`config.mk`:
```
export PLATFORM = asap7
export DESIGN_NAME = stone_placer
export DESIGN_NICKNAME = d
export VERILOG_FILES = /design/src/rtl/go_board_pkg.sv /design/src/rtl/stone_placer.sv
export SDC_FILE = /design/constraint.sdc
export NUM_CORES = 1
export LEC_CHECK = 0
export BUFFER_PORTS_ARGS = -buffer_cell BUFx2_ASAP7_75t_R
export CAP_MARGIN = 20
export CORE_MARGIN = 2
export CORE_UTILIZATION = 57
export CORNER = WC
export DETAILED_ROUTE_END_ITERATION = 16
export PLACE_DENSITY = 0.93
export SLEW_MARGIN = 20
export SYNTH_ARGS = -nofsm -noshare
export SYNTH_HDL_FRONTEND = slang
export SYNTH_SLANG_ARGS = --single-unit
```
`constraint.sdc`:
```
# times in ps, capacitances in fF
create_clock -name clk -period 570 [get_ports clk]
set_input_delay 57 -clock clk [delete_from_list [all_inputs] [get_ports clk]]
set_output_delay 57 -clock clk [all_outputs]
set_load 1 [all_outputs]
```
`src/rtl/go_board_pkg.sv`:
```
// Shared board definitions: cell and response encodings plus the placer FSM state type.
package go_board_pkg;

    localparam int unsigned CELL_BITS = 2;
    localparam int unsigned RESP_BITS = 2;

    localparam logic [CELL_BITS-1:0] CELL_EMPTY = 2'd0;
    localparam logic [CELL_BITS-1:0] CELL_BLACK = 2'd1;
    localparam logic [CELL_BITS-1:0] CELL_WHITE = 2'd2;

    localparam logic [RESP_BITS-1:0] RESP_OK        = 2'd0;
    localparam logic [RESP_BITS-1:0] RESP_OCCUPIED  = 2'd1;
    localparam logic [RESP_BITS-1:0] RESP_BAD_COLOR = 2'd2;

    typedef enum logic [2:0] {
        ST_CLEAR  = 3'd0,
        ST_IDLE   = 3'd1,
        ST_CHECK  = 3'd2,
        ST_WRITE  = 3'd3,
        ST_REJECT = 3'd4
    } placer_state_e;

endpackage

```
`src/rtl/stone_placer.sv`:
```
// Move-commit controller and sole writer of the 2-bit-per-cell board RAM.
// Optional stone counters are built when STONE_COUNT_EN is defined.
module stone_placer
    import go_board_pkg::*;
#(
    parameter int unsigned DATA_BITS      = 2,
    parameter int unsigned EDGE_ADDR_BITS = 3
) (
    input  logic                          clk,
    input  logic                          rst,
    input  logic                          clear_req,
    input  logic                          mv_valid,
    output logic                          mv_ready,
    input  logic [EDGE_ADDR_BITS-1:0]     mv_row,
    input  logic [EDGE_ADDR_BITS-1:0]     mv_col,
    input  logic [DATA_BITS-1:0]          mv_color,
    output logic                          resp_valid,
    output logic [RESP_BITS-1:0]          resp_code,
    output logic                          busy,
    output logic                          ram_wr_en,
    output logic [2*EDGE_ADDR_BITS-1:0]   ram_wr_addr,
    output logic [DATA_BITS-1:0]          ram_wr_data,
    output logic [2*EDGE_ADDR_BITS-1:0]   ram_rd_addr,
    input  logic [DATA_BITS-1:0]          ram_rd_data
`ifdef STONE_COUNT_EN
    ,
    output logic [2*EDGE_ADDR_BITS:0]     black_count,
    output logic [2*EDGE_ADDR_BITS:0]     white_count
`endif
);

    localparam int unsigned ADDR_BITS = 2 * EDGE_ADDR_BITS;
    localparam int unsigned CNT_BITS  = ADDR_BITS + 1;

    placer_state_e state_q, state_d;

    logic [ADDR_BITS-1:0] clr_cnt_q;
    logic [ADDR_BITS-1:0] mv_addr_q;
    logic [DATA_BITS-1:0] mv_color_q;
    logic [RESP_BITS-1:0] rej_code_q;

    logic color_bad;
    logic cell_occupied;
    logic clear_last;
    logic mv_accept;
    logic clear_start;

    assign color_bad     = (mv_color_q != DATA_BITS'(CELL_BLACK)) &&
                           (mv_color_q != DATA_BITS'(CELL_WHITE));
    assign cell_occupied = (ram_rd_data != DATA_BITS'(CELL_EMPTY));
    assign clear_last    = &clr_cnt_q;
    assign clear_start   = (state_q == ST_IDLE) && clear_req;
    assign mv_accept     = (state_q == ST_IDLE) && !clear_req && mv_valid;

    // State register
    always_ff @(posedge clk) begin
        if (rst) begin
            state_q <= ST_CLEAR;
        end else begin
            state_q <= state_d;
        end
    end

    // Next-state logic
    always_comb begin
        state_d = state_q;
        unique case (state_q)
            ST_CLEAR: begin
                if (clear_last) begin
                    state_d = ST_IDLE;
                end
            end
            ST_IDLE: begin
                if (clear_req) begin
                    state_d = ST_CLEAR;
                end else if (mv_valid) begin
                    state_d = ST_CHECK;
                end
            end
            ST_CHECK: begin
                if (color_bad || cell_occupied) begin
                    state_d = ST_REJECT;
                end else begin
                    state_d = ST_WRITE;
                end
            end
            ST_WRITE:  state_d = ST_IDLE;
            ST_REJECT: state_d = ST_IDLE;
            default:   state_d = ST_CLEAR;
        endcase
    end

    // Clear sweep counter, latched move and stored reject reason
    always_ff @(posedge clk) begin
        if (rst) begin
            clr_cnt_q  <= '0;
            mv_addr_q  <= '0;
            mv_color_q <= '0;
            rej_code_q <= RESP_OK;
        end else begin
            if (state_q == ST_CLEAR) begin
                clr_cnt_q <= clr_cnt_q + ADDR_BITS'(1);
            end else if (clear_start) begin
                clr_cnt_q <= '0;
            end
            if (mv_accept) begin
                mv_addr_q  <= {mv_row, mv_col};
                mv_color_q <= mv_color;
            end
            if (state_q == ST_CHECK) begin
                rej_code_q <= color_bad ? RESP_BAD_COLOR : RESP_OCCUPIED;
            end
        end
    end

`ifdef STONE_COUNT_EN
    // Stone tallies; wiped whenever a clear begins
    always_ff @(posedge clk) begin
        if (rst || clear_start) begin
            black_count <= '0;
            white_count <= '0;
        end else if (state_q == ST_WRITE) begin
            if (mv_color_q == DATA_BITS'(CELL_BLACK)) begin
                black_count <= black_count + CNT_BITS'(1);
            end else begin
                white_count <= white_count + CNT_BITS'(1);
            end
        end
    end
`endif

    assign ram_rd_addr = mv_addr_q;

    // Moore output decode; held at reset values while rst is high
    always_comb begin
        mv_ready    = 1'b0;
        busy        = 1'b1;
        resp_valid  = 1'b0;
        resp_code   = RESP_OK;
        ram_wr_en   = 1'b0;
        ram_wr_addr = mv_addr_q;
        ram_wr_data = mv_color_q;
        if (!rst) begin
            unique case (state_q)
                ST_CLEAR: begin
                    ram_wr_en   = 1'b1;
                    ram_wr_addr = clr_cnt_q;
                    ram_wr_data = DATA_BITS'(CELL_EMPTY);
                end
                ST_IDLE: begin
                    mv_ready = 1'b1;
                    busy     = 1'b0;
                end
                ST_WRITE: begin
                    ram_wr_en  = 1'b1;
                    resp_valid = 1'b1;
                    resp_code  = RESP_OK;
                end
                ST_REJECT: begin
                    resp_valid = 1'b1;
                    resp_code  = rej_code_q;
                end
                default: begin
                end
            endcase
        end
    end

endmodule

```
# Word level (Yosys, flattened, before mapping)
# Cells that the tools add are included.
totals:
  regBits: 19
  in_bits: 14
  out_inout_bits: 20
  elab_cells: 49
classes:
  addsub: 1
  eq_ne: 8
  n_mux: 22
  reduce_logical: 13
op_table:
  columns: ["op", "count"]
  rows:
  - ["$mux W6", 4]
  - ["$mux W3", 4]
  - ["$pmux W3 S4", 1]
  - ["$mux W2", 5]
  - ["$mux W1", 8]
  - ["$add A6 B1 Y6 const B", 1]
  - ["$eq A3 B2 Y1 const B", 2]
  - ["$reduce_and A6 Y1", 1]
  - ["$logic_and A1 B1 Y1", 4]
  - ["$ne A2 B2 Y1 const B", 2]
  - ["$reduce_bool A2 Y1", 2]
  - ["$reduce_or A2 Y1", 2]
  - ["$eq A3 B1 Y1 const B", 1]
  - ["$eq A3 B3 Y1 const B", 1]
  - ["$logic_not A3 Y1", 1]
  - ["$ne A3 B3 Y1 const B", 1]
  - ["$ne A2 B1 Y1 const B", 1]
  - ["$reduce_and A2 Y1", 1]
  - ["$logic_not A1 Y1", 1]
  - ["$logic_or A1 B1 Y1", 1]

# Longest topological paths before layout
# Gate-level depths: netlist (run 1).
logic_depth:
  depth_word: 5
  depth_mapped: 8
  ltp_nobuf: 4

# Worst setup path after synthesis (run 1)
# No wires, ideal clock.
synth_timing:
  path_type: "register to register"
  startpoint: "register state_q[2]"
  endpoint: "register mv_addr_q[5], in the netlist ram_rd_addr[5]"
  setup_time_ps: 26.8
  t_arrival_ps: 338.1
  required_time_ps: 543.2
  slack_ps: 205.1
  path_stages_with_launch: 9
  cell_sequence: "DFFHQNx1 BUFx6f INVx3 OR5x1 BUFx6f BUFx12f NAND2x1 OA211x2 BUFx6f"
synth_via:
  elab_chain_cells: 3
synth_rtl:
  columns: ["item", "line_no", "text"]
  rows:
  - ["from (decl)", "stone_placer.sv:35", "placer_state_e state_q, state_d;"]
  - ["from (signal assigned)", "stone_placer.sv:60", "state_q <= state_d;"]
  - ["$eq A3 B1 Y1", "stone_placer.sv:53", "assign mv_accept = (state_q == ST_IDLE) && !clear_req && mv_valid;"]
  - ["$logic_and A1 B1 Y1 (2 in series)", "stone_placer.sv:53", null]
  - ["to (signal assigned)", "stone_placer.sv:107", "mv_addr_q <= {mv_row, mv_col};"]
  - ["to (decl)", "stone_placer.sv:38", "logic [ADDR_BITS-1:0] mv_addr_q;"]
# Every way passes these cells.
# A chain may end at the register's enable or synchronous reset.

# Worst setup path after layout (run 1)
layout_timing:
  startpoint: "register state_q[2]"
  endpoint: "output ram_wr_addr[0]"
layout_via:
  elab_chain_cells: 3
layout_rtl:
  columns: ["item", "line_no", "text"]
  rows:
  - ["$logic_not A3 Y1", "stone_placer.sv:144", "unique case (state_q)"]
  - ["$mux W6", "stone_placer.sv:144", null]
  - ["$mux W6", "stone_placer.sv:143", "if (!rst) begin"]
  - ["to (decl)", "stone_placer.sv:21", "output logic [2*EDGE_ADDR_BITS-1:0] ram_wr_addr,"]
# Every way passes these cells.

==> impl_metrics.py, run 1 <==
metrics = {
    "status": {
        "outcome": "completed",
    },
    "timing": {
        "setup_tns_ps": 0,
        "skew_ps": 5.604,
        "finalCritPeriodShare": 0.8969,
        "finalSetupViolations": 0,
        "slew_violations": 0,
        "fmax_mhz": 1956,
        "timing.final.crit_period_ps": 511.2,
        "hold_violations": 0,
        "worstMarginPinSlew_ps": 228.9,
        "holdWs_ps": 26.74,
        "slew_headroom": 0.2847,
        "rsz0062_at_grt": "false",
    },
    "route": {
        "wl_per_cell_um": 1.689,
        "wl_m4_um": 44,
        "drtPass1Iterations": 4,
        "ant_nets": 0,
        "drt-m2-wl_um": 109,
        "vias": 1230,
        "drtIter0Drc": 53,
        "wl_um": 326,
        "vias_per_cell": 6.373,
        "wl_m3_um": 151,
        "drcViolationCount": 0,
    },
    "global_route": {
        "grt_pass1_vias": 1181,
        "grtUsageTotal": 0.04563,
        "grt_overflow": 0,
        "grt_start_max_net_pins": 18,
        "grt_pass1_wl_um": 536,
    },
    "cts": {
        "path_clk_slew_ps": 51,
        "clkSinkCount": 19,
        "cts_tree": "done",
        "root_buffer": "BUFx2",
        "cts_max_level": 1,
        "cts_setup_buffers": 0,
        "cts_hold_repair.buffers": 0,
        "clk_path_buf_depth": 2,
        "worst_skew_pair.late_latency_ps": 68,
        "cts_resized": 0,
        "numCtsBuffers": 3,
    },
    "place": {
        "dpl.hpwl_um": 256.1,
        "port_buffers": 33,
        "placed_cell_area_sq_um": 18.14,
        "gp_congestion": 0.5457,
    },
    "critical_path": {
        "worstSetupEndpointType": "primary output",
        "cp.required_ps": 513,
        "crit_chain": "AND3x1 > AND2x2 > NAND2x1 > OA21x2 > BUFx2",
        "critPathKind": "reg -> out",
        "cp-start-kind": "flop",
        "crit_slowest_cell": "DFFHQNx1",
        "cp.arrival_ps": 454,
        "crit_fanout": 10,
        "slowest_delay_ps": 135,
    },
    "synth": {
        "synth_top_area_share": 0.3231,
        "syn-cell-area_sq_um": 17.15,
        "yosysSeqAreaShare": 0.3231,
        "syn_area_per_cell_sq_um": 0.1234,
        "synth.area.top_cells": "DFFHQNx1, NAND2x1, BUFx6f",
        "synthCells": 139,
        "synth_nets": 153,
        "ys.flop_type": "DFFHQNx1",
        "synth_top_area_cell": "DFFHQNx1",
        "yosys_register_bits": 19,
        "synth_commonest_cells": "NAND2x1, DFFHQNx1, INVx1",
        "synth.most_common_cell": "NAND2x1",
        "synthArstFlopShare": 0,
        "yosysWarnings": 1,
        "synthDistinctLibCells": 24,
    },
    "floorplan": {
        "ioPinCount": 34,
        "row_count": 19,
        "core_sq_um": 27.70,
        "die_x_um": 9.484,
        "dieHeight_um": 9.484,
        "dieArea_sq_um": 89.95,
        "initial_core_util": 0.6189,
    },
    "cells_and_area": {
        "area_growth_pct": 7.483,
        "drive_above_1_share": 0.4065,
        "final_nets": 170,
        "diodes": 0,
        "finish.utilization": 0.6653,
        "fin_area_sq_um": 18.43,
    },
    "run": {
        "cap_violations": 0,
    },
    "pwr": {
        "peakVddDrop_uv": 1201,
        "power.leakage_nw": 245.2,
        "p_per_area_mw_per_mm2": 2876,
    },
    "hold_path": {
        "min_path_type": "in -> reg",
    },
}
## layout make-up
cell class / instances / area, sq um
inverters: 16 / 0.7436
clock buffers: 4 / 0.2916
flip-flops and latches: 19 / 5.540
fillers: 141 / 9.273
repair buffers: 33 / 2.406
well taps: 38 / 1.108
multi-input cells: 83 / 8.340
## cell families after synthesis
family / Yosys count / synth area share
flops: 19 / 0.3231
buf+inv: 37 / 0.1905
compound gates: 35 / 0.2313
simple gates: 47 / 0.2457
xor+xnor: 1 / 0.009354
## report_power, final
group | switching, mW | total (mW) | internal, mW
sequential | 0.000664 | 0.0319 | 0.0312
clock | 0.00945 | 0.0150 | 0.00557
combinational | 0.00266 | 0.00606 | 0.00320
total | 0.0128 | 0.0530 | 0.0400
## placed cells by master (no fill, tap or decap), types with 2 or more instances in the layout
cell	netlist	routed
AND3x1	3	3
NAND2x1	20	20
INVx1	14	14
OR5x1	2	2
OA211x2	13	13
DFFHQNx1	19	19
AND2x2	2	2
AOI21x1	6	6
OR4x1	3	3
BUFx2	9	37
NOR2x1	10	10
OA21x2	7	7
AO21x1	5	5
OR3x1	6	6
## critical path: cells and delay by family, from the launching register on
| family | cells | cell delay (ps) |
|---|---|---|
| buffers and inverters | 1 | 31 |
| flip-flops | 1 | 135 |
| AND/OR/NAND/NOR | 3 | 190 |
| AO/OA/AOI/OAI | 1 | 29 |
## sequential cells by signal, summed over array words and instances (netlist names)
name         count
mv_color_q       2
ram_rd_addr      6
rej_code_q       2
state_q          3
clr_cnt_q        6
## metal layers
layer / vias up / global-route usage / part of all wire
M5: 0 / 0.02017 / 0.064
M4: 21 / 0.03261 / 0.13
M2: 646 / 0.08442 / 0.33
M1: 484 / - / -
M7: - / 0 / 0
M6: 0 / 0 / 0
M3: 79 / 0.08718 / 0.46
## path summary, 6_finish.rpt
path                startpoint              to  slack [ps]  cells past startpoint
setup / recovery    state_q[2]  ram_wr_addr[0]          59                      5
hold / removal        mv_valid      state_q[0]          27                      3
setup reg to reg    state_q[2]  ram_rd_addr[5]         148                      4
hold reg to reg   clr_cnt_q[3]    clr_cnt_q[3]         100                      1
## stage by stage
step,setup slack [ps],cells,power (mW)
after floorplan,205.1,139,0.03734
after global placement,149.9,189,0.03923
after detailed placement,146.8,189,0.03934
after CTS,61.14,193,0.05299
after global routing,42.58,193,0.05431
final,58.75,193,0.05300
No activity file was read; power rests on OpenSTA's default activity.
==> run 2, diff against run 1 <==
- ABC_AREA: unset -> 1
- CORE_UTILIZATION: 57 -> 58
- PLACE_DENSITY: 0.93 -> 0.94
==> run 2 against run 1 <==
  * Die area rose by 3.5%
  * Power rose by 10%
  * Clock power rose by 33%
  * Synthesized cell count rose by 8.6%
  * Clock skew rose by 1.6 ps
  * Non-clock buffer count did not move
  * Sequential share of layout area fell by 4.7 points
  * First-iteration DRC count fell by 72%
  * Highest routed layer unchanged
  * Hold slack got worse by 8.6 ps
  * Critical path type unchanged
  * Global-route usage rose by 0.11 points
==> impl_metrics.py, run 2 <==
metrics = {
    "route": {
        "wl_um": 343,
        "drtPass1Iterations": 2,
        "vias": 1316,
        "drcViolationCount": 0,
        "ant_nets": 0,
        "vias_per_cell": 5.901,
        "drtIter0Drc": 15,
        "wl_per_cell_um": 1.538,
    },
    "timing": {
        "timing.final.crit_period_ps": 513.6,
        "holdWs_ps": 18.16,
        "fmax_mhz": 1947,
        "hold_violations": 0,
        "worstMarginPinSlew_ps": 116.3,
        "setup_tns_ps": 0,
        "finalCritPeriodShare": 0.9011,
        "rsz0062_at_grt": "false",
        "slew_headroom": 0.6365,
        "skew_ps": 7.251,
        "finalSetupViolations": 0,
        "slew_violations": 0,
        "fin_ws_ps": 56.39,
    },
    "global_route": {
        "grtUsageTotal": 0.04673,
        "grt_overflow": 0,
        "grt_start_max_net_pins": 19,
        "grt_pass1_vias": 1280,
        "grt_pass1_wl_um": 558,
    },
    "critical_path": {
        "slowest_delay_ps": 131,
        "reg2reg_slack_ps": 202,
        "r2r_cells": 6,
        "cp-start-kind": "flop",
        "r2r-start": "state_q[0]",
        "crit_chain": "NAND2x2 > NOR2x2 > NAND2x2 > NOR2x2 > AO21x2 > BUFx2",
        "crit_slowest_cell": "DFFHQNx1",
        "cp.required_ps": 513,
        "worstSetupEndpointType": "primary output",
        "cp.arrival_ps": 457,
        "crit_fanout": 14,
        "endpoint": "ram_wr_addr[3]",
        "critPathKind": "reg -> out",
        "rr_endpoint": "ram_rd_addr[2]",
        "cp-startpoint": "state_q[1]",
    },
    "pwr": {
        "p_per_area_mw_per_mm2": 2674,
        "peakVddDrop_uv": 1841,
        "power.leakage_nw": 308.2,
    },
    "synth": {
        "syn-cell-area_sq_um": 18.52,
        "syn_area_per_cell_sq_um": 0.1226,
        "synth_commonest_cells": "INVx1, DFFHQNx1, NOR2x1",
        "synthCells": 151,
        "yosys_register_bits": 19,
        "synth_nets": 165,
        "synth.most_common_cell": "INVx1",
        "synth_top_area_share": 0.2992,
        "synth.area.top_cells": "DFFHQNx1, NOR2x2, NOR2x1",
        "yosysWarnings": 1,
        "synthDistinctLibCells": 28,
        "synth_top_area_cell": "DFFHQNx1",
        "ys.flop_type": "DFFHQNx1",
        "synthArstFlopShare": 0,
        "yosysSeqAreaShare": 0.2992,
    },
    "run": {
        "cap_violations": 0,
    },
    "cts": {
        "cts_hold_repair.buffers": 0,
        "worst_skew_pair.late_latency_ps": 69,
        "clk_path_buf_depth": 2,
        "cts_setup_buffers": 0,
        "cts_max_level": 1,
        "clkSinkCount": 19,
        "path_clk_slew_ps": 55,
        "cts_resized": 0,
        "numCtsBuffers": 3,
        "root_buffer": "BUFx2",
        "cts_tree": "done",
    },
    "place": {
        "gp_congestion": 0.5171,
        "placed_cell_area_sq_um": 21.46,
        "pre_cts_ws_ps": 144.1,
        "port_buffers": 33,
        "dpl.hpwl_um": 294.1,
    },
    "cells_and_area": {
        "final_nets": 198,
        "most-common-layout-cells": "BUFx2, INVx1, DFFHQNx1",
        "finish.utilization": 0.7286,
        "final_common_cell": "BUFx2",
        "fin_area_sq_um": 21.88,
        "area_growth_pct": 18.19,
        "fillers": 146,
        "drive_above_1_share": 0.4481,
        "diodes": 0,
    },
    "floorplan": {
        "dieHeight_um": 9.650,
        "dieArea_sq_um": 93.12,
        "row_count": 20,
        "core_sq_um": 30.03,
        "ioPinCount": 34,
        "die_x_um": 9.650,
        "initial_core_util": 0.6165,
    },
    "hold_path": {
        "min_path_type": "in -> reg",
    },
    "status": {
        "outcome": "completed",
    },
}
## run 2: layout make-up
| type | instances | area [sq um] | share of cell area |
|---|---|---|---|
| Tap cell | 40 | 1.166 | 0.05330 |
| Multi-Input combinational cell | 102 | 11.17 | 0.5103 |
| Sequential cell | 19 | 5.540 | 0.2532 |
| Timing Repair Buffer | 33 | 2.406 | 0.1099 |
| Inverter | 25 | 1.181 | 0.05396 |
| Clock buffer | 4 | 0.4228 | 0.01932 |
## run 2: per-stage QoR
stage                     std cells  total power, mW
after global placement          219          0.03978
after CTS                       223          0.05851
after detailed placement        219          0.03993
after floorplan                 151          0.03812
after global routing            223          0.05973
final                           223          0.05851
## run 2: how the worst min path moves through the flow
| stage | startpoint | end | slack (ps) | depth (start not counted) |
|---|---|---|---|---|
| 5_1_grt | mv_color[0] | mv_color_q[0] | 15 | 3 |
| 3_5_place_dp | rej_code_q[0] | rej_code_q[0] | 100 | 2 |
| 6_report | mv_color[0] | mv_color_q[0] | 18 | 3 |
| 3_3_place_gp | rej_code_q[0] | rej_code_q[0] | 96 | 2 |
| 4_1_cts | mv_col[1] | ram_rd_addr[1] | 18 | 3 |
| 2_1_floorplan | mv_valid | state_q[1] | 70 | 2 |
## run 2: worst max-delay path, delay by kind of cell (launching register included)
kind,cells,cell delay [ps]
and+or+nand+nor,4,181
AOI/OAI and AO/OA,1,41
DFF,1,131
buffers and inverters,1,31
## run 2: routing by layer
layer  routed length (um)  global-route usage  vias up
M7                      0                   0        -
M6                      0                   0        0
M5                     32             0.02899        0
M4                     29             0.01296       27
M3                    170             0.09797       68
M2                    112             0.08704      689
M1                      -                   -      532
## run 2: logic make-up (layout without fill, tap and decap cells)
kind of cell / count (synthesis) / after routing / share of synthesized area
AOI/OAI and AO/OA: 35 / 35 / 0.2055
xor gates and xnor gates: 1 / 1 / 0.008661
buffers and inverters: 30 / 62 / 0.09764
DFF: 19 / 19 / 0.2992
and+or+nand+nor: 66 / 66 / 0.3890
## run 2: where the power goes
part           internal, mW  switching [mW]
registers            0.0312        0.000546
clock network       0.00999         0.00997
logic               0.00275         0.00373
